This run uses the IHP SG13G2 PDK with a modified .lib file. The gates' delay, capacitance and power values were changed, so the results differ from those of the original IHP SG13G2. The other PDK files (.lef, .gds, wire RC) are unchanged.

==> config.mk <==
export PLATFORM = ihp-sg13g2
export DESIGN_NAME = intr_sequencer_flat
export DESIGN_NICKNAME = d
export VERILOG_FILES = /design/src/rtl/intr_sequencer_if.sv /design/src/rtl/intr_sequencer.sv /design/src/flat_wrapper.sv
export SDC_FILE = /design/constraint.sdc
export NUM_CORES = 1
export LEC_CHECK = 0
export BUFFER_PORTS_ARGS = -buffer_cell sg13g2_buf_2
export CELL_PAD_IN_SITES_DETAIL_PLACEMENT = 1
export CELL_PAD_IN_SITES_GLOBAL_PLACEMENT = 1
export CORE_ASPECT_RATIO = 0.5
export CORE_UTILIZATION = 25
export CTS_CLUSTER_DIAMETER = 40
export CTS_CLUSTER_SIZE = 7
export DETAILED_ROUTE_END_ITERATION = 10
export HOLD_SLACK_MARGIN = 0.03
export LIB_FILES = /design/modified/sg13g2_stdcell_typ_1p20V_25C.lib
export PLACE_DENSITY_LB_ADDON = 0.1
export SLEW_MARGIN = 20
export SYNTH_ARGS = -nofsm -noshare
export SYNTH_HDL_FRONTEND = slang
export SYNTH_SLANG_ARGS = --single-unit
==> constraint.sdc <==
create_clock -name clk -period 1.97 [get_ports clk]
set_clock_uncertainty 0.1 [all_clocks]
set_input_delay 0.197 -clock clk [delete_from_list [all_inputs] [get_ports clk]]
set_output_delay 0.197 -clock clk [all_outputs]
set_load 0.02 [all_outputs]
==> src/rtl/intr_sequencer_if.sv <==
// Handshake bus between the interrupt sequencer and the core datapath:
// stack push, ISR vector read from data memory, and PC redirect.
interface intr_sequencer_if #(
    parameter int unsigned ADDR_W = 8
);
    logic              push_req;
    logic [ADDR_W-1:0] push_data;
    logic              push_ack;
    logic              vec_rd_req;
    logic [ADDR_W-1:0] vec_addr;
    logic              vec_rd_ack;
    logic [ADDR_W-1:0] vec_rd_data;
    logic              pc_load;
    logic [ADDR_W-1:0] pc_load_value;

    modport master (
        output push_req, push_data, vec_rd_req, vec_addr, pc_load, pc_load_value,
        input  push_ack, vec_rd_ack, vec_rd_data
    );

    modport slave (
        input  push_req, push_data, vec_rd_req, vec_addr, pc_load, pc_load_value,
        output push_ack, vec_rd_ack, vec_rd_data
    );
endinterface

==> src/rtl/intr_sequencer.sv <==
// Interrupt entry/exit controller: synchronises the pin, waits for a safe point,
// flushes, pushes the return PC, fetches the ISR vector, redirects, and restores CCR on RTI.
module intr_sequencer #(
    parameter int unsigned       ADDR_W      = 8,
    parameter logic [ADDR_W-1:0] VECTOR_ADDR = ADDR_W'(8'h01),
    parameter int unsigned       SYNC_STAGES = 2
) (
    input  logic              clk,
    input  logic              rst,
    input  logic              intr_in,
    input  logic              pipe_busy,
    input  logic [ADDR_W-1:0] resume_pc,
    input  logic [3:0]        ccr_in,
    input  logic              rti_commit,
    output logic              pc_hold,
    output logic              flush,
    output logic              ccr_restore,
    output logic [3:0]        saved_ccr,
    output logic              in_isr,
    output logic              intr_pending,
    intr_sequencer_if.master  bus
);

    localparam logic [2:0] S_IDLE     = 3'd0;
    localparam logic [2:0] S_WAIT     = 3'd1;
    localparam logic [2:0] S_FLUSH    = 3'd2;
    localparam logic [2:0] S_PUSH     = 3'd3;
    localparam logic [2:0] S_VEC      = 3'd4;
    localparam logic [2:0] S_REDIRECT = 3'd5;
    localparam logic [2:0] S_ISR      = 3'd6;
    localparam logic [2:0] S_RESTORE  = 3'd7;

    logic [2:0]             state;
    logic [2:0]             state_nx;
    logic [SYNC_STAGES-1:0] sync_q;
    logic                   sync_d;
    logic                   rise_c;
    logic [ADDR_W-1:0]      ret_pc;
    logic [ADDR_W-1:0]      vec_q;

    assign rise_c            = sync_q[SYNC_STAGES-1] & ~sync_d;
    assign bus.push_data     = ret_pc;
    assign bus.pc_load_value = vec_q;

    // Pin synchroniser and rising-edge detector
    always_ff @(posedge clk) begin
        if (rst) begin
            sync_q <= '0;
            sync_d <= 1'b0;
        end else begin
            sync_q <= {sync_q[SYNC_STAGES-2:0], intr_in};
            sync_d <= sync_q[SYNC_STAGES-1];
        end
    end

    // Sticky request; a fresh edge outranks the clear at redirect
    always_ff @(posedge clk) begin
        if (rst) begin
            intr_pending <= 1'b0;
        end else if (rise_c) begin
            intr_pending <= 1'b1;
        end else if (state == S_REDIRECT) begin
            intr_pending <= 1'b0;
        end
    end

    always_ff @(posedge clk) begin
        if (rst) begin
            state <= S_IDLE;
        end else begin
            state <= state_nx;
        end
    end

    always_comb begin
        state_nx = state;
        case (state)
            S_IDLE:     if (intr_pending && !in_isr) state_nx = S_WAIT;
            S_WAIT:     if (!pipe_busy)              state_nx = S_FLUSH;
            S_FLUSH:                                 state_nx = S_PUSH;
            S_PUSH:     if (bus.push_ack)            state_nx = S_VEC;
            S_VEC:      if (bus.vec_rd_ack)          state_nx = S_REDIRECT;
            S_REDIRECT:                              state_nx = S_ISR;
            S_ISR:      if (rti_commit)              state_nx = S_RESTORE;
            S_RESTORE:                               state_nx = S_IDLE;
            default:                                 state_nx = S_IDLE;
        endcase
    end

    // Control outputs registered off the next state so they align with it
    always_ff @(posedge clk) begin
        if (rst) begin
            pc_hold        <= 1'b0;
            flush          <= 1'b0;
            bus.push_req   <= 1'b0;
            bus.vec_rd_req <= 1'b0;
            bus.vec_addr   <= '0;
            bus.pc_load    <= 1'b0;
            ccr_restore    <= 1'b0;
            in_isr         <= 1'b0;
        end else begin
            pc_hold        <= (state_nx == S_WAIT) || (state_nx == S_FLUSH) ||
                              (state_nx == S_PUSH) || (state_nx == S_VEC);
            flush          <= (state_nx == S_FLUSH);
            bus.push_req   <= (state_nx == S_PUSH);
            bus.vec_rd_req <= (state_nx == S_VEC);
            bus.vec_addr   <= (state_nx == S_VEC) ? VECTOR_ADDR : '0;
            bus.pc_load    <= (state_nx == S_REDIRECT);
            ccr_restore    <= (state_nx == S_RESTORE);
            in_isr         <= (state_nx == S_ISR) || (state_nx == S_RESTORE);
        end
    end

    // Context captured at the safe point and the fetched vector
    always_ff @(posedge clk) begin
        if (rst) begin
            ret_pc    <= '0;
            saved_ccr <= 4'b0;
            vec_q     <= '0;
        end else begin
            if (state == S_WAIT && !pipe_busy) begin
                ret_pc    <= resume_pc;
                saved_ccr <= ccr_in;
            end
            if (state == S_VEC && bus.vec_rd_ack) begin
                vec_q <= bus.vec_rd_data;
            end
        end
    end

endmodule
==> src/flat_wrapper.sv <==
// flat-port wrapper written by rule: the top's interface ports become plain ports
module intr_sequencer_flat 
#(
    parameter int unsigned       ADDR_W      = 8,
    parameter logic [ADDR_W-1:0] VECTOR_ADDR = ADDR_W'(8'h01),
    parameter int unsigned       SYNC_STAGES = 2
)
  (clk, rst, intr_in, pipe_busy, resume_pc, ccr_in, rti_commit, pc_hold, flush, ccr_restore, saved_ccr, in_isr, intr_pending, bus_push_req, bus_push_data, bus_vec_rd_req, bus_vec_addr, bus_pc_load, bus_pc_load_value, bus_push_ack, bus_vec_rd_ack, bus_vec_rd_data);
  intr_sequencer_if #(.ADDR_W(ADDR_W)) bus_i ();
  input  logic clk;
  input  logic rst;
  input  logic intr_in;
  input  logic pipe_busy;
  input  logic [ADDR_W-1:0] resume_pc;
  input  logic [3:0] ccr_in;
  input  logic rti_commit;
  output logic pc_hold;
  output logic flush;
  output logic ccr_restore;
  output logic [3:0] saved_ccr;
  output logic in_isr;
  output logic intr_pending;
  output wire logic [$bits(bus_i.push_req)-1:0] bus_push_req;
  output wire logic [$bits(bus_i.push_data)-1:0] bus_push_data;
  output wire logic [$bits(bus_i.vec_rd_req)-1:0] bus_vec_rd_req;
  output wire logic [$bits(bus_i.vec_addr)-1:0] bus_vec_addr;
  output wire logic [$bits(bus_i.pc_load)-1:0] bus_pc_load;
  output wire logic [$bits(bus_i.pc_load_value)-1:0] bus_pc_load_value;
  input wire logic [$bits(bus_i.push_ack)-1:0] bus_push_ack;
  input wire logic [$bits(bus_i.vec_rd_ack)-1:0] bus_vec_rd_ack;
  input wire logic [$bits(bus_i.vec_rd_data)-1:0] bus_vec_rd_data;
  assign bus_push_req = bus_i.push_req;
  assign bus_push_data = bus_i.push_data;
  assign bus_vec_rd_req = bus_i.vec_rd_req;
  assign bus_vec_addr = bus_i.vec_addr;
  assign bus_pc_load = bus_i.pc_load;
  assign bus_pc_load_value = bus_i.pc_load_value;
  assign bus_i.push_ack = bus_push_ack;
  assign bus_i.vec_rd_ack = bus_vec_rd_ack;
  assign bus_i.vec_rd_data = bus_vec_rd_data;
  intr_sequencer #(.ADDR_W(ADDR_W), .VECTOR_ADDR(VECTOR_ADDR), .SYNC_STAGES(SYNC_STAGES)) u_core (.clk(clk), .rst(rst), .intr_in(intr_in), .pipe_busy(pipe_busy), .resume_pc(resume_pc), .ccr_in(ccr_in), .rti_commit(rti_commit), .pc_hold(pc_hold), .flush(flush), .ccr_restore(ccr_restore), .saved_ccr(saved_ccr), .in_isr(in_isr), .intr_pending(intr_pending), .bus(bus_i));
endmodule
==> ihp-sg13g2_excerpts/config.mk <==
# From ihp-sg13g2/config.mk (excerpt)
# The design's config.mk overrides what is set with ?=.
export DONT_USE_CELLS += \
sg13g2_lgcp_1 \
sg13g2_sighold \
sg13g2_slgcp_1 \
sg13g2_dfrbp_2
export MIN_ROUTING_LAYER    ?= Metal2
export MAX_ROUTING_LAYER    ?= Metal5
==> ihp-sg13g2_excerpts/tech.lef <==
# From ihp-sg13g2/lef/sg13g2_tech.lef (excerpt)
LAYER Metal2
  TYPE ROUTING ;
  DIRECTION VERTICAL ;
  PITCH 0.48 ;
  WIDTH 0.20 ;
END Metal2
LAYER Metal3
  TYPE ROUTING ;
  DIRECTION HORIZONTAL ;
  PITCH 0.42 ;
  WIDTH 0.20 ;
END Metal3
LAYER Metal4
  TYPE ROUTING ;
  DIRECTION VERTICAL ;
  PITCH 0.48 ;
  WIDTH 0.20 ;
END Metal4
LAYER Metal5
  TYPE ROUTING ;
  DIRECTION HORIZONTAL ;
  PITCH 0.42 ;
  WIDTH 0.20 ;
END Metal5
# From ihp-sg13g2/lef/sg13g2_stdcell.lef (excerpt)
SITE CoreSite
  CLASS CORE ;
  SIZE 0.48 BY 3.78 ;
END CoreSite
==> ihp-sg13g2_excerpts/setRC.tcl <==
# From ihp-sg13g2/setRC.tcl (excerpt)
# kohm/um and pF/um, for estimates until the routed wires are extracted.
set_layer_rc -layer Metal2 -resistance 2.53519E-03 -capacitance 1.69121E-04
set_layer_rc -layer Metal3 -resistance 1.54329E-03 -capacitance 1.82832E-04
set_layer_rc -layer Metal4 -resistance 6.31424E-04 -capacitance 1.66454E-04
set_layer_rc -layer Metal5 -resistance 6.84051E-04 -capacitance 8.57431E-05
set_wire_rc -signal -resistance 2.07259E-03 -capacitance 1.73072E-04
set_wire_rc -clock -resistance 2.48603E-03 -capacitance 1.44812E-04
==> ihp-sg13g2_excerpts/modified/cells.lib <==
/* modified .lib (not the original values) */
/* Excerpt of the modified library that the flow read. Cells: for some kinds of gate, the type with
   the most instances after synthesis (run 1). Some cells of the worst setup path after layout (run
   1) are included. Some of that path's arcs have their delay table, with only the index points near
   the path's slews and loads. Where several tables fit an arc's edges, the slowest sets its delay;
   tables that set no delay on this path are left out. Further tables are examples, with their first
   few index points only. Everything else is left out. */
/* /design/modified/sg13g2_stdcell_typ_1p20V_25C.lib (modified) */
library (sg13g2_stdcell_typ_1p20V_25C) {
  delay_model : table_lookup;
  capacitive_load_unit (1,pf);
  leakage_power_unit : "1pW";
  time_unit : "1ns";
  voltage_unit : "1V";
  nom_voltage : 1.2;
  power_lut_template (POWER_7x7ds1) {
    variable_1 : input_transition_time;
    variable_2 : total_output_net_capacitance;
  }
  lu_table_template (TIMING_DELAY_7x7ds1) {
    variable_1 : input_net_transition;
    variable_2 : total_output_net_capacitance;
  }
  power_lut_template (passive_POWER_7x1ds1) {
    variable_1 : input_transition_time;
  }
  cell (sg13g2_a21oi_1) {
    area : 9.072;
    cell_leakage_power : 62.9624;
    pin (Y) {
      direction : "output";
      function : "!((A1*A2)+B1)";
      max_capacitance : 0.3;
      internal_power () {
        related_pin : "B1";
        rise_power (POWER_7x7ds1) {
          index_1 ("0.0186, 0.0966");
          index_2 ("0.001, 0.0234, 0.039");
          values ( \
            "0.00191816, 0.00230087, 0.00226557", \
            "0.00186732, 0.00208801, 0.00212909" \
          );
        }
      }
    }
    pin (A1) {
      direction : "input";
      capacitance : 0.00373726;
    }
    pin (A2) {
      direction : "input";
      capacitance : 0.00378137;
    }
    pin (B1) {
      direction : "input";
      capacitance : 0.00356908;
    }
  }
  cell (sg13g2_a221oi_1) {
    area : 14.5152;
    pin (Y) {
      direction : "output";
      function : "!((A1*A2)+(B1*B2)+C1)";
      max_capacitance : 0.3;
      timing () {
        related_pin : "A2";
        timing_sense : negative_unate;
        timing_type : combinational;
        when : "(A1 * B1 * !B2 * !C1)";
        cell_rise (TIMING_DELAY_7x7ds1) {
          index_1 ("0.0186, 0.0966, 0.174");
          index_2 ("0.001, 0.0234, 0.039");
          values ( \
            "0.142345, 0.381935, 0.546611", \
            "0.178666, 0.419764, 0.584688", \
            "0.20334, 0.447866, 0.613054" \
          );
        }
      }
    }
    pin (A1) {
      direction : "input";
      capacitance : 0.00367852;
    }
    pin (A2) {
      direction : "input";
      capacitance : 0.00372306;
    }
    pin (B1) {
      direction : "input";
      capacitance : 0.00362642;
    }
    pin (B2) {
      direction : "input";
      capacitance : 0.00374553;
    }
    pin (C1) {
      direction : "input";
      capacitance : 0.00354132;
    }
  }
  cell (sg13g2_and2_1) {
    area : 9.072;
    cell_leakage_power : 77.0616;
    pin (X) {
      direction : "output";
      function : "(A*B)";
      max_capacitance : 0.3;
    }
    pin (A) {
      direction : "input";
      capacitance : 0.00282224;
    }
    pin (B) {
      direction : "input";
      capacitance : 0.00281509;
    }
  }
  cell (sg13g2_and3_1) {
    area : 12.7008;
    pin (X) {
      direction : "output";
      function : "(A*B*C)";
      max_capacitance : 0.3;
      timing () {
        related_pin : "A";
        timing_sense : positive_unate;
        timing_type : combinational;
        cell_rise (TIMING_DELAY_7x7ds1) {
          index_1 ("0.0966, 0.174");
          index_2 ("0.001, 0.0234");
          values ( \
            "0.156993, 0.255185", \
            "0.186855, 0.287028" \
          );
        }
      }
    }
    pin (A) {
      direction : "input";
      capacitance : 0.00281465;
    }
    pin (B) {
      direction : "input";
      capacitance : 0.002791;
    }
    pin (C) {
      direction : "input";
      capacitance : 0.00279995;
    }
  }
  cell (sg13g2_buf_1) {
    area : 7.2576;
    cell_leakage_power : 51.849;
    pin (X) {
      direction : "output";
      function : "A";
      max_capacitance : 0.3;
      timing () {
        related_pin : "A";
        timing_sense : positive_unate;
        timing_type : combinational;
        cell_rise (TIMING_DELAY_7x7ds1) {
          index_1 ("0.174, 0.3294, 0.6408, 1.263");
          index_2 ("0.001, 0.0234, 0.039");
          values ( \
            "0.208614, 0.343266, 0.430829", \
            "0.267145, 0.407435, 0.494834", \
            "0.345833, 0.500506, 0.587155", \
            "0.45177, 0.633496, 0.719988" \
          );
        }
      }
    }
    pin (A) {
      direction : "input";
      capacitance : 0.002535;
    }
  }
  cell (sg13g2_dfrbpq_1) {
    area : 48.9888;
    cell_leakage_power : 306.31;
    pin (Q) {
      direction : "output";
      function : "IQ";
      max_capacitance : 0.3;
      timing () {
        related_pin : "CLK";
        timing_sense : non_unate;
        timing_type : rising_edge;
        cell_rise (TIMING_DELAY_7x7ds1) {
          index_1 ("0.0186, 0.0966, 0.174");
          index_2 ("0.0234, 0.039");
          values ( \
            "0.316825, 0.378767", \
            "0.371374, 0.433482", \
            "0.407907, 0.47" \
          );
        }
      }
    }
    pin (CLK) {
      direction : "input";
      capacitance : 0.00288047;
      internal_power () {
        rise_power (passive_POWER_7x1ds1) {
          index_1 ("0.0186, 0.0966");
          values ( \
            "0.0185586, 0.0179096" \
          );
        }
      }
    }
    pin (D) {
      direction : "input";
      capacitance : 0.0014764;
    }
    pin (RESET_B) {
      direction : "input";
      capacitance : 0.00529013;
    }
    ff (IQ,IQN) {
      clear : "RESET_B'";
      clocked_on : "CLK";
      next_state : "D";
    }
  }
  cell (sg13g2_inv_1) {
    area : 5.4432;
    cell_leakage_power : 35.9118;
    pin (Y) {
      direction : "output";
      function : "!(A)";
      max_capacitance : 0.3;
      timing () {
        related_pin : "A";
        timing_sense : negative_unate;
        timing_type : combinational;
        cell_rise (TIMING_DELAY_7x7ds1) {
          index_1 ("0.0186, 0.0966, 0.174");
          index_2 ("0.001, 0.0234, 0.039");
          values ( \
            "0.0322866, 0.133288, 0.201175", \
            "0.0625384, 0.199985, 0.270577", \
            "0.0776511, 0.252817, 0.331642" \
          );
        }
      }
    }
    pin (A) {
      direction : "input";
      capacitance : 0.00298215;
    }
  }
  cell (sg13g2_nand2_1) {
    area : 7.2576;
    cell_leakage_power : 56.8719;
    pin (Y) {
      direction : "output";
      function : "!(A*B)";
      max_capacitance : 0.3;
      timing () {
        related_pin : "A";
        timing_sense : negative_unate;
        timing_type : combinational;
        cell_rise (TIMING_DELAY_7x7ds1) {
          index_1 ("0.0186, 0.0966");
          index_2 ("0.001, 0.0234");
          values ( \
            "0.0356673, 0.136371", \
            "0.0686178, 0.203335" \
          );
        }
      }
      internal_power () {
        related_pin : "B";
        rise_power (POWER_7x7ds1) {
          index_1 ("0.0186, 0.0966, 0.174");
          index_2 ("0.001, 0.0234, 0.039");
          values ( \
            "0.00245523, 0.00264093, 0.00260987", \
            "0.00226322, 0.00246959, 0.00247613", \
            "0.00240965, 0.00239197, 0.00243868" \
          );
        }
      }
    }
    pin (A) {
      direction : "input";
      capacitance : 0.00343426;
    }
    pin (B) {
      direction : "input";
      capacitance : 0.00354396;
    }
  }
  cell (sg13g2_nor2_1) {
    area : 7.2576;
    cell_leakage_power : 62.1926;
    pin (Y) {
      direction : "output";
      function : "!(A+B)";
      max_capacitance : 0.3;
    }
    pin (A) {
      direction : "input";
      capacitance : 0.00294946;
    }
    pin (B) {
      direction : "input";
      capacitance : 0.00283149;
    }
  }
  cell (sg13g2_nor2b_1) {
    area : 9.072;
    pin (Y) {
      direction : "output";
      function : "!(A+!B_N)";
      max_capacitance : 0.3;
      timing () {
        related_pin : "B_N";
        timing_sense : positive_unate;
        timing_type : combinational;
        cell_rise (TIMING_DELAY_7x7ds1) {
          index_1 ("0.0966, 0.174, 0.3294");
          index_2 ("0.001, 0.0234");
          values ( \
            "0.180284, 0.405244", \
            "0.217151, 0.442421", \
            "0.269599, 0.49623" \
          );
        }
      }
    }
    pin (A) {
      direction : "input";
      capacitance : 0.00283578;
    }
    pin (B_N) {
      direction : "input";
      capacitance : 0.00219795;
    }
  }
  cell (sg13g2_o21ai_1) {
    area : 9.072;
    cell_leakage_power : 69.652;
    pin (Y) {
      direction : "output";
      function : "!((A1+A2)*B1)";
      max_capacitance : 0.3;
      timing () {
        related_pin : "A2";
        timing_sense : negative_unate;
        timing_type : combinational;
        cell_fall (TIMING_DELAY_7x7ds1) {
          index_1 ("0.0966, 0.174");
          index_2 ("0.001, 0.0234, 0.039");
          values ( \
            "0.0738274, 0.199114, 0.275833", \
            "0.0888201, 0.233229, 0.313585" \
          );
        }
      }
    }
    pin (A1) {
      direction : "input";
      capacitance : 0.00472017;
    }
    pin (A2) {
      direction : "input";
      capacitance : 0.00467684;
    }
    pin (B1) {
      direction : "input";
      capacitance : 0.00449348;
    }
  }
  cell (sg13g2_or2_1) {
    area : 9.072;
    cell_leakage_power : 95.3628;
    pin (X) {
      direction : "output";
      function : "(A+B)";
      max_capacitance : 0.3;
      timing () {
        related_pin : "A";
        timing_sense : positive_unate;
        timing_type : combinational;
        cell_rise (TIMING_DELAY_7x7ds1) {
          index_1 ("0.0186, 0.0966");
          index_2 ("0.001, 0.0234");
          values ( \
            "0.10146, 0.220214", \
            "0.168355, 0.28805" \
          );
        }
      }
    }
    pin (A) {
      direction : "input";
      capacitance : 0.00340687;
    }
    pin (B) {
      direction : "input";
      capacitance : 0.00317003;
    }
  }
  cell (sg13g2_tiehi) {
    area : 7.2576;
    cell_leakage_power : 49.9368;
    pin (L_HI) {
      direction : "output";
      function : "1";
    }
  }
  cell (sg13g2_xnor2_1) {
    area : 14.5152;
    cell_leakage_power : 114.913;
    pin (Y) {
      direction : "output";
      function : "!(A^B)";
      max_capacitance : 0.3;
      timing () {
        related_pin : "A";
        timing_sense : non_unate;
        timing_type : combinational;
        cell_rise (TIMING_DELAY_7x7ds1) {
          index_1 ("0.0186, 0.0966, 0.174");
          index_2 ("0.001, 0.0234, 0.039");
          values ( \
            "0.069627, 0.238611, 0.353724", \
            "0.10488, 0.279786, 0.395365", \
            "0.12678, 0.31535, 0.431927" \
          );
        }
      }
    }
    pin (A) {
      direction : "input";
      capacitance : 0.00607153;
    }
    pin (B) {
      direction : "input";
      capacitance : 0.00549537;
    }
  }
}
The following results are with the modified .lib, not the original.
The excerpt's cells in the synthesized netlist (run 1)
{"cell": "nand2_1", "n": 48, "area_um2": 348.4}
{"cell": "dfrbpq_1", "n": 34, "area_um2": 1665.6}
{"cell": "a21oi_1", "n": 20, "area_um2": 181.4}
{"cell": "buf_1", "n": 13, "area_um2": 94.3}
{"cell": "nor2_1", "n": 8, "area_um2": 58.1}
{"cell": "nor2b_1", "n": 5, "area_um2": 45.4}
{"cell": "o21ai_1", "n": 5, "area_um2": 45.4}
{"cell": "inv_1", "n": 3, "area_um2": 16.3}
{"cell": "a221oi_1", "n": 2, "area_um2": 29.0}
{"cell": "and2_1", "n": 2, "area_um2": 18.1}
{"cell": "xnor2_1", "n": 1, "area_um2": 14.5}
{"cell": "and3_1", "n": 1, "area_um2": 12.7}
{"cell": "or2_1", "n": 1, "area_um2": 9.1}
{"cell": "tiehi", "n": 1, "area_um2": 7.3}
{"cell": "other types (12)", "n": 18, "area_um2": 235.8}
{"cell": "total", "n": 162, "area_um2": 2781.4}

Worst setup path after layout (run 1), arc by arc
Loads are pin plus wire capacitance. Wire resistance can move a delay away from a plain table lookup.
{"block": "layout_launch", "path_type": "reg-to-reg", "launch_clk_at_ns": 0.4016}
{"cell": "dfrbpq_1", "arc": "CLK -> Q", "edges": "rise -> rise", "wire_delay_in_ns": 0.0000, "input_slew_ns": 0.0620, "fanout": 7, "load_cap_pF": 0.0375, "arc_delay_ns": 0.4032}
{"cell": "nor2b_1", "arc": "B_N -> Y", "edges": "rise -> rise", "wire_delay_in_ns": 0.0004, "input_slew_ns": 0.2248, "fanout": 1, "load_cap_pF": 0.0066, "arc_delay_ns": 0.2905}
{"cell": "o21ai_1", "arc": "A2 -> Y", "edges": "rise -> fall", "wire_delay_in_ns": 0.0001, "input_slew_ns": 0.1266, "fanout": 1, "load_cap_pF": 0.0067, "arc_delay_ns": 0.1133}
{"cell": "a221oi_1", "arc": "A2 -> Y", "edges": "fall -> rise", "wire_delay_in_ns": 0.0001, "input_slew_ns": 0.0976, "fanout": 3, "load_cap_pF": 0.0178, "arc_delay_ns": 0.3592}
{"cell": "buf_1", "arc": "A -> X", "edges": "rise -> rise", "wire_delay_in_ns": 0.0003, "input_slew_ns": 0.3338, "fanout": 2, "load_cap_pF": 0.0085, "arc_delay_ns": 0.3154}
{"cell": "and3_1", "arc": "A -> X", "edges": "rise -> rise", "wire_delay_in_ns": 0.0000, "input_slew_ns": 0.1055, "fanout": 1, "load_cap_pF": 0.0020, "arc_delay_ns": 0.1649}
{"block": "layout_path_end", "t_arrival_ns": 2.0490, "t_required_ns": 2.1153, "setup_slack_ns": 0.0664}

The following results are with the modified .lib, not the original.
==> impl_results.md, run 1 <==
- Outcome: finished clean
- Die Wd: 184 microns
- Part of the cycle the worst path needs: between 90% and 100%
- Avg WL per Cell: approximately 22 microns
- Effective utilization at floorplan: between 20% and 30%
- Fin worst setup slack: around 66 ps
- Net Switching: around 0.29 mW
- Max-cap violations: 0
- Drt drc: 0
- Grt total ovfl: 0
- CP max-delay cell: dfrbpq_1
- Required time worst endpoint: between 2000 and 2500 ps
- Insertion delay to the later sink of the worst-skew pair: approximately 410 ps
- Placed Instance Area: approximately 0.0035 sq mm
- Final Hold Fails: 0
- Mapped Area: 0.00278 sq mm
- Area Growth Syn to Fin: 50.9%
- Distinct cells, synth: 26
- Place WS: ~100 ps
- Final worst path period need: around 1900 ps
- Least-Margin Pin Slew: 372 ps
- Leakage: ~330 nW
- Iteration count of the initial detailed-routing pass: 3
- Yosys warns: 1
- CP max FO: 7
- Initial antenna violation count: 0
- Input/output buffers: 55
- Vias in the first global route: approximately 1500
- Dpl cells: around 250
- RePlAce Congestion: roughly 0.51
- Clock share of power: between 20% and 30%
- DIE AREA: approximately 0.020 sq mm
- H-tree levels: 3
- Buf/Inv on CP: 1
- Final #Nets: approximately 320
- Clock Tree Buf Depth: 2
- CTS tree: done
- Via count: roughly 1300
- Final antenna-violating net count: 0
- Flop pwr share: ~70%
- Dpl hpwl: 4.78 mm
- GRT Util Overall: approximately 4.5%
- CTS Sinks: 34
- WHS: roughly 86 ps
- TNS Setup: 0 ps
- Synth Register Bits: 34
- Post-layout util: about 39%
- Logic pwr share: under 10%
- Share of layout cells above drive strength 1: between 20% and 30%
- Final Max Slew Viols: 0
- Syn Area/Cell: ~17 sq um
- Fmax: roughly 0.53 GHz
- Root Driver: buf_8
- Fin cells: between 200 and 300
- Core ar.: 0.0107 sq mm
- TAP cells: 0
- Clock slew at reported path FFs: around 70 ps
- Critical Path Max Stage Delay: around 400 ps
- Max-fanout violation count: 0
- Switch share: 12.4%
- Finished Cell Area: approximately 0.0042 sq mm
- PwrDens: 560 mW/mm^2
- CP endpoint kind: flop
- Number of DRC markers in iteration 0: 33
- Overall power: approximately 2.3 mW
- Register area share after synthesis: 59.9%
- Global-route wire length before repair: about 10 mm
- Synth Instances: roughly 160
- Wirelength, routed: ~6.4 mm
- Vias per std cell: between 4 and 5
- Slew HR: a little under nine tenths
- Cell Chain, Critical Path: nor2b_1 -> o21ai_1 -> a221oi_1 -> buf_1 -> and3_1
- Worst Setup Start Kind: flop
- Final Setup Violations: 0
- Chip Height: 110 microns
- Internal cell power: between 2 and 2.5 mW
- Worst EP arrival: slightly above 2000 ps
- Type of the worst setup path: flop to flop
- Number of fill cells: around 770
- I/O Pins: between 60 and 70
- Largest net degree at the start of global routing: 9
- CTS buffer count: 9
- N_diodes: 0
- CP top delay family: compound AO/OA/AOI/OAI gates
- Min-delay worst type: input pin to flop
- Peak VDD IR: approximately 5700 uV
- # rows: 19
logic make-up after synthesis:
| logic type | count (synthesis) | share of synthesized area (%) |
|---|---|---|
| compound gates | 29 | 9.98 |
| xor+xnor | 1 | 0.522 |
| buf+inv | 22 | 8.15 |
| flops | 34 | 59.9 |
| other cells | 2 | 0.522 |
| simple gates | 74 | 20.9 |
cell usage after synthesis:
cell,instances,area [sq um]
nor2_2,1,10.9
a22oi_1,2,21.7
nor3_1,2,18.1
tielo,1,7.26
inv_1,3,16.3
nand2_1,48,348
nand2_2,1,10.9
buf_8,4,94.3
and3_1,1,12.7
nor2_1,8,58.1
nor4_1,1,10.9
and2_1,2,18.1
tiehi,1,7.26
buf_4,1,14.5
inv_2,1,7.26
or2_1,1,9.07
buf_1,13,94.3
o21ai_1,5,45.4
nand3_1,2,18.1
nor2b_1,5,45.4
and3_2,1,12.7
dfrbpq_1,34,1670
a221oi_1,2,29.0
nand2b_1,1,9.07
xnor2_1,1,14.5
a21oi_1,20,181
routing by layer:
| metal | track usage (%) | up-vias | wire, microns |
|---|---|---|---|
| Metal1 | - | 763 | - |
| Metal2 | 11.7 | 546 | 3760 |
| Metal3 | 6.88 | 2 | 2600 |
| Metal4 | 0 | 0 | 22 |
| Metal5 | 0 | - | 0 |
cell usage in the layout, fill, tap and decap left out, types with 5 or more instances in the layout:
cell type	n
tielo	7
nand2_1	48
buf_2	58
buf_8	13
buf_1	12
nor2_1	7
o21ai_1	5
tiehi	34
a21oi_1	20
dfrbpq_1	34
inv_1	9
dlygate4sd3_1	23
worst reg2reg max path: stages, from the launching register on:
cell      delay [ps]
dfrbpq_1         400
nor2b_1          290
o21ai_1          110
a221oi_1         360
buf_1            320
and3_1           160
area by class of cell:
class | instances | area (sq um) | area share [%]
clock buffers | 9 | 212 | 5.06
clock inverters | 6 | 32.7 | 0.778
inverters | 4 | 23.6 | 0.562
multi-input cells | 104 | 884 | 21.0
flip-flops and latches | 34 | 1670 | 39.7
tie cells | 41 | 298 | 7.09
repair buffers | 97 | 1080 | 25.8
state kept, by name, summed over array words and instances (netlist names), 2 cells and up:
| signal | cells |
|---|---|
| u_core.bus.pc_load_value | 8 |
| u_core.bus.push_data | 8 |
| u_core.saved_ccr | 4 |
| u_core.state | 3 |
| u_core.sync_q | 2 |
worst paths after layout:
check                               end  slack (ps)        startpoint  depth (start not counted)
setup / recovery  u_core.bus.vec_rd_req          70   u_core.state[2]                          5
hold / removal      u_core.bus.push_req          90      bus_push_ack                          3
hold reg to reg        u_core.sync_q[1]         310  u_core.sync_q[0]                          1
setup reg to reg  u_core.bus.vec_rd_req          70   u_core.state[2]                          5
power groups by stage:
| stage | Sequential (mW) | Combinational [mW] | Clock (mW) |
|---|---|---|---|
| detailed placement | 1.63 | 0.102 | 0 |
| floorplan | 1.63 | 0.0579 | 0 |
| global route | 1.60 | 0.154 | 0.662 |
| global placement | 1.63 | 0.102 | 0 |
| finish | 1.60 | 0.139 | 0.613 |
| CTS | 1.60 | 0.133 | 0.635 |
what timing repair did:
action | CTS | global route
hold buffers | 23 | 0
gates resized for setup | 0 | 7
endpoints found under the setup margin | 0 | 12
hold endpoints to repair | 22 | 0
setup buffers | 0 | 4
(Power assumes the default switching activity.)
==> run 2: changes to the inputs <==
--- a/config.mk
+++ b/config.mk
@@ -5,6 +5,7 @@
 export SDC_FILE = /design/constraint.sdc
 export NUM_CORES = 1
 export LEC_CHECK = 0
+export ABC_AREA = 1
 export BUFFER_PORTS_ARGS = -buffer_cell sg13g2_buf_2
 export CELL_PAD_IN_SITES_DETAIL_PLACEMENT = 1
 export CELL_PAD_IN_SITES_GLOBAL_PLACEMENT = 1
@@ -13,7 +14,8 @@
 export CTS_CLUSTER_DIAMETER = 40
 export CTS_CLUSTER_SIZE = 7
 export DETAILED_ROUTE_END_ITERATION = 10
-export HOLD_SLACK_MARGIN = 0.03
+export GPL_ROUTABILITY_DRIVEN = 0
+export HOLD_SLACK_MARGIN = 0.02
 export LIB_FILES = /design/modified/sg13g2_stdcell_typ_1p20V_25C.lib
 export PLACE_DENSITY_LB_ADDON = 0.1
 export SLEW_MARGIN = 20
The following results are with the modified .lib, not the original.
==> impl_results.md, run 2 <==
- Register area share after synthesis: 60.8% (+0.91 points)
- Final Setup Violations: 0 (unchanged)
- Distinct cells, synth: 23 (-12%)
- CTS buffer count: 9 (unchanged)
- Synth Instances: 166 (+2.5%)
- Mapped Area: 0.00274 sq mm (-1.5%)
- Die Wd: 183 microns (-0.61%)
- Final antenna-violating net count: 0 (unchanged)
- Worst R2R End: u_core.pc_hold
- Chip Height: 109 microns (-0.51%)
- CP max-delay cell: dfrbpq_1
- Commonest non-fill, non-tap cell in the layout: buf_2
- Top cells by count, synth: 50 x nand2_1, 34 x dfrbpq_1, 28 x a21oi_1, 12 x buf_1, 12 x nor2_1
- Dpl hpwl: 4.64 mm (-2.9%)
- Register-to-register setup slack: 180 ps (+120 ps)
- CP endpoint kind: flop
- TAP cells: 0 (unchanged)
- Finished Cell Area: 0.00413 sq mm (-1.6%)
- CTS Sinks: 34 (unchanged)
- Via count: 1283 (-2.1%)
- Max-fanout violation count: 0 (unchanged)
- Worst Setup EP: u_core.pc_hold
- Largest net degree at the start of global routing: 9 (unchanged)
- Number of fill cells: 769 (-0.52%)
- Peak VDD IR: 4110 uV (-28%)
- I/O Pins: 63 (unchanged)
- N_diodes: 0 (unchanged)
- Simple-Gate Fraction of Synth Area: 21.7% (+0.78 points)
- Vias per std cell: 4.35 (-2.1%)
- Post-synth top area share: 60.8% (+0.91 points)
- Synth Register Bits: 34 (unchanged)
- Place WS: 12.7 ps (-87.1 ps)
- Register Area: 0.00167 sq mm (+0.11%)
- Worst EP arrival: 1900 ps (-150 ps)
- Leakage: 330 nW (about the same)
- Iteration count of the initial detailed-routing pass: 3 (unchanged)
- Drt drc: 0 (unchanged)
- DIE AREA: 0.0200 sq mm (-1.1%)
- Type of the worst setup path: flop to flop
- Most common cell in the netlist: nand2_1
- Placed Instance Area: 0.00351 sq mm (-0.26%)
- Min-delay worst type: input pin to flop
- Wirelength, routed: 5.87 mm (-7.9%)
- Ys flop type: dfrbpq_1
- Max-cap violations: 0 (unchanged)
- Fin worst setup slack: 183 ps (+117 ps)
- Largest area contributor in the netlist: dfrbpq_1
- PwrDens: 583 mW/mm^2 (+4.1%)
- Slew HR: 86.4% (+1.2 points)
- Initial antenna violation count: 0 (unchanged)
- CP max FO: 5 (-2)
- Mux cell area share after synthesis: 0% (unchanged)
- Avg WL per Cell: 19.9 microns (-7.9%)
- Outcome: finished clean
- Area Growth Syn to Fin: 50.9% (about the same)
- # rows: 19 (unchanged)
- TNS Setup: 0 ps (unchanged)
- Footprint of the multi-input gates: 869 sq um (-1.6%)
- Share of layout cells above drive strength 1: 26.8% (+0.34 points)
- Final Hold Fails: 0 (unchanged)
- Commonest non-fill, non-tap cells in the layout: 57 x buf_2, 48 x nand2_1, 34 x tiehi
- Effective utilization at floorplan: 25.9% (-0.14 points)
- Final worst path period need: 1790 ps (-117 ps)
- Insertion delay to the later sink of the worst-skew pair: 390 ps (-20 ps)
- Worst r2r path cells: 8 (+3)
- Final Max Slew Viols: 0 (unchanged)
- Yosys warns: 1 (unchanged)
- Critical Path Max Stage Delay: 360 ps (-40 ps)
- Compound-cell area share of the yosys netlist: 9.60% (-0.38 points)
- Least-Margin Pin Slew: 342 ps (-30.6 ps)
- Largest family of logic cells by synthesized area: simple AND/OR/NAND/NOR gates
- Required time worst endpoint: 2080 ps (-40 ps)
- Top cells by area, synth: dfrbpq_1 61%, nand2_1 13%, a21oi_1 9.3%
- Reg-to-reg startpoint: u_core.state[1]
- Core ar.: 0.0106 sq mm (-0.97%)
- Part of the cycle the worst path needs: 90.7% (-5.9 points)
- Syn Area/Cell: 16.5 sq um (-3.9%)
- Fmax: 0.560 GHz (+6.5%)
- CTS tree: done
- H-tree levels: 3 (unchanged)
- Crit path from: u_core.state[1]
- Global-route wire length before repair: 9.25 mm (-7.1%)
- Worst Setup Start Kind: flop
- Number of DRC markers in iteration 0: 39 (+18%)
- Final #Nets: 318 (unchanged)
- Root Driver: buf_8
- Cell Chain, Critical Path: inv_1 -> nor2_1 -> nand2_2 -> nand2_1 -> nor2_1 -> a21oi_1 -> a21oi_1 -> nand2_1
- Grt total ovfl: 0 (unchanged)
- WHS: 64.9 ps (-20.6 ps)
- Post-synthesis xor/xnor area fraction: 0% (-0.52 points)
- Clock Tree Buf Depth: 2 (unchanged)
- Clock slew at reported path FFs: 60 ps (about the same)
- Input/output buffers: 55 (unchanged)
- RSZ-0062 raised after global routing: true
- Vias in the first global route: 1450 (-3.9%)
- GRT Util Overall: 4.10% (-0.40 points)
==> run 2: cell count changes after synthesis, moves of 2 or more <==
cell,previous run,this run
buf_8,4,1
nand2_1,48,50
o21ai_1,5,1
inv_4,0,2
inv_1,3,7
a221oi_1,2,0
a21oi_1,20,28
nor2b_1,5,3
a22oi_1,2,0
nor2_1,8,12
==> run 2: area by class of cell <==
cell class              instances  share of cell area [%]
clock inverters                 6                   0.790
tie cells                      41                    7.20
flip-flops and latches         34                    40.3
multi-input cells             105                    21.0
clock buffers                   9                    5.14
inverters                      10                    1.62
repair buffers                 90                    23.9
==> run 2: worst max-delay path, delay by kind of cell (launching register included) <==
family	cells	cell delay, ps
simple gates	5	760
buf+inv	1	150
compound gates	2	230
flops	1	360
==> run 2: power by group <==
| part | switching [mW] | total, mW | internal, mW |
|---|---|---|---|
| clock network | 0.207 | 0.601 | 0.394 |
| registers | 0.0120 | 1.63 | 1.62 |
| logic | 0.0876 | 0.176 | 0.0881 |
| total | 0.307 | 2.41 | 2.10 |
==> run 2: per-layer routing <==
layer	up-vias	share of wire [%]	wire, microns	GRT usage, %
Metal3	2	42	2460	6.58
Metal1	758	-	-	-
Metal4	0	0.034	2	0
Metal5	-	0	0	0
Metal2	523	58	3400	10.2
==> run 2: kinds of logic after synthesis <==
family          Yosys count
other cells               2
simple gates             76
flops                    34
buf+inv                  25
compound gates           29
==> run 2: worst min path at each step <==
stage / from / to / cells past startpoint
2_1_floorplan: intr_in / u_core.sync_q[0] / 1
3_3_place_gp: u_core.sync_q[0] / u_core.sync_q[1] / 1
3_5_place_dp: u_core.sync_q[0] / u_core.sync_q[1] / 1
4_1_cts: rst / u_core.state[1] / 2
5_1_grt: rst / u_core.state[1] / 2
6_report: rst / u_core.state[1] / 2
==> run 2: repair_timing <==
item                                    4_1_cts  5_1_grt
endpoints found under the hold margin        21        0
cloned                                        0        0
endpoints found under the setup margin        8       13
hold buffers                                 21        0
gates resized for setup                       1        5
setup buffers                                 0        2
==> run 2: through the flow <==
step / cells / util [%] / power, mW
after floorplan: 205 / - / 1.75
after global placement: 257 / 33.2 / 1.80
after detailed placement: 257 / 33.2 / 1.80
after CTS: 293 / 38.7 / 2.43
after global routing: 295 / 39.1 / 2.48
final: 295 / 39.1 / 2.41
==> run 3: changes to the inputs <==
==> constraint.sdc (replaced) <==
create_clock -name clk -period 1.7 [get_ports clk]
set_clock_uncertainty 0.1 [all_clocks]
set_input_delay 0.17 -clock clk [delete_from_list [all_inputs] [get_ports clk]]
set_output_delay 0.17 -clock clk [all_outputs]
set_load 0.02 [all_outputs]
The following results are with the modified .lib, not the original.
==> impl_results.md, run 3 (synthesized netlist as in run 2, its figures left out) <==
- Area Growth Syn to Fin: 60.7%
- Initial antenna violation count: 0 (unchanged)
- Vias in the first global route: 1509 (+4.1%)
- Commonest non-fill, non-tap cell in the layout: buf_2
- Vias per std cell: 4.38 (+0.59%)
- Net Switching: 0.378 mW (+23%)
- CTS Sinks: 34 (unchanged)
- Worst EP arrival: 1940 ps (+40 ps)
- Largest net degree at the start of global routing: 9 (unchanged)
- Slew HR: 85.0% (-1.3 points)
- Final #Nets: 335 (+5.3%)
- CP top delay family: simple AND/OR/NAND/NOR gates
- Clock share of power: 24.9% (about the same)
- Part of the cycle the worst path needs: 106% (+15 points)
- Required time worst endpoint: 1840 ps (-240 ps)
- Chip Height: 109 microns (unchanged)
- Worst Setup Start Kind: flop
- Max-fanout violation count: 0 (unchanged)
- Internal cell power: 2.46 mW (+17%)
- Type of the worst setup path: flop to flop
- Outcome: finished with violations
- Avg WL per Cell: 20.4 microns (+2.7%)
- GRT Util Overall: 4.48% (+0.38 points)
- Fmax: 0.556 GHz (-0.72%)
- CTS tree: done
- Final worst path period need: 1800 ps (+13.0 ps)
- Grt total ovfl: 0 (unchanged)
- TAP cells: 0 (unchanged)
- Number of DRC markers in iteration 0: 54 (+38%)
- CP max-delay cell: dfrbpq_2
- Core ar.: 0.0106 sq mm (unchanged)
- Finished Cell Area: 0.00440 sq mm (+6.5%)
- Clock slew at reported path FFs: 60 ps (about the same)
- N_diodes: 0 (unchanged)
- Fin worst setup slack: -100 ps (-283 ps)
- DIE AREA: 0.0200 sq mm (unchanged)
- I/O Pins: 63 (unchanged)
- TNS Setup: -861 ps (-861 ps)
- Insertion delay to the later sink of the worst-skew pair: 400 ps (about the same)
- # rows: 19 (unchanged)
- Final Setup Violations: 14 (+14)
- Dpl hpwl: 4.69 mm (+0.94%)
- Critical Path Max Stage Delay: 340 ps (-20 ps)
- Via count: 1365 (+6.4%)
- CTS buffer count: 9 (unchanged)
- Commonest non-fill, non-tap cells in the layout: 57 x buf_2, 35 x nand2_1, 34 x tiehi
- Die Wd: 183 microns (unchanged)
- Global-route wire length before repair: 9.88 mm (+6.8%)
- Drt drc: 0 (unchanged)
- Buf/Inv on CP: 3 (+2)
- Cell Chain, Critical Path: inv_4 -> nor3_2 -> nand2b_2 -> buf_1 -> buf_1 -> nand2_1 -> a21oi_1
- Final Max Slew Viols: 0 (unchanged)
- Logic pwr share: 8.4% (+1.1 points)
- Final Hold Fails: 0 (unchanged)
- Top cell by count, worst path: buf_1
- Input/output buffers: 55 (unchanged)
- Max-cap violations: 0 (unchanged)
- Number of fill cells: 746 (-3.0%)
- Leakage: 317 nW (-4.0%)
- Switch share: 13.3% (+0.61 points)
- H-tree levels: 3 (unchanged)
- Final antenna-violating net count: 0 (unchanged)
- CP endpoint kind: flop
- Share of layout cells above drive strength 1: 32.7% (+5.9 points)
- Flop pwr share: 66.7% (-1.0 points)
- Least-Margin Pin Slew: 375 ps (+33.4 ps)
- Failing checks: setup timing
- Effective utilization at floorplan: 25.9% (unchanged)
- CP max FO: 6 (+1)
- Peak VDD IR: 7590 uV (+85%)
- Placed Instance Area: 0.00359 sq mm (+2.2%)
- Register-to-register setup slack: -100 ps (-280 ps)
- Wirelength, routed: 6.38 mm (+8.6%)
- Iteration count of the initial detailed-routing pass: 3 (unchanged)
- PwrDens: 644 mW/mm^2 (+11%)
- Root Driver: buf_8
- Fin cells: 312 (+5.8%)
- Dpl cells: 265 (+3.1%)
- RSZ-0062 raised after global routing: true
- Clock Tree Buf Depth: 2 (unchanged)
- Min-delay worst type: input pin to flop
## run 3: cell types whose count changed in the layout (fill, tap and decap cells not counted), sizes merged
cell  previous run  this run
buf             78        95
## run 3: worst paths after layout
kind                    startpoint                 endpoint  depth (start not counted)
setup / recovery   u_core.state[0]  u_core.bus.push_data[2]                          7
hold reg to reg   u_core.sync_q[0]         u_core.sync_q[1]                          1
setup reg to reg   u_core.state[0]  u_core.bus.push_data[2]                          7
hold / removal                 rst          u_core.state[0]                          2
## run 3: worst reg2reg max path: stages (launching register included)
cell,delay (ps)
dfrbpq_2,340
inv_4,70
nor3_2,220
nand2b_2,290
buf_1,260
buf_1,180
nand2_1,100
a21oi_1,90
## run 3: power by group through the flow
stage          sequential (mW)  combinational, mW  clock (mW)
6_report                  1.89              0.239       0.705
5_1_grt                   1.89              0.262       0.768
4_1_cts                   1.89              0.228       0.729
3_5_place_dp              1.92              0.178           0
3_3_place_gp              1.92              0.177           0
2_1_floorplan             1.93             0.0910           0
## run 3: area by class of cell
cell class                      instances  area, sq um  area share, %
Timing Repair Buffer                  107         1160           26.5
Multi-Input combinational cell        105          947           21.5
Clock inverter                          6         32.7          0.742
Sequential cell                        34         1670           37.9
Clock buffer                            9          212           4.82
Tie cell                               41          298           6.76
Inverter                               10         78.0           1.77
## run 3: metrics by stage
step	hold slack (ps)	power (mW)	utilization, %	worst slack, ps
final	82.8	2.83	41.6	-100
after global routing	71.4	2.92	41.6	-234
after CTS	73.1	2.85	40.4	-40.1
after detailed placement	294	2.10	33.9	-105
after global placement	289	2.10	33.9	-75.3
after floorplan	220	2.03	-	32.5
## run 3: per-layer routing
metal / wire [microns] / vias up / GRT usage, % / share of wire (%)
Metal1: - / 790 / - / -
Metal2: 3870 / 573 / 11.8 / 61
Metal3: 2510 / 2 / 6.69 / 39
Metal4: 0 / 0 / 0 / 0
Metal5: 0 / - / 0 / 0
## run 3: timing repair
action	in CTS	in global routing
hold endpoints to repair	21	0
pin swaps	4	10
setup buffers	6	7
endpoints found under the setup margin	22	25
gates resized for setup	12	19
hold buffers	21	0
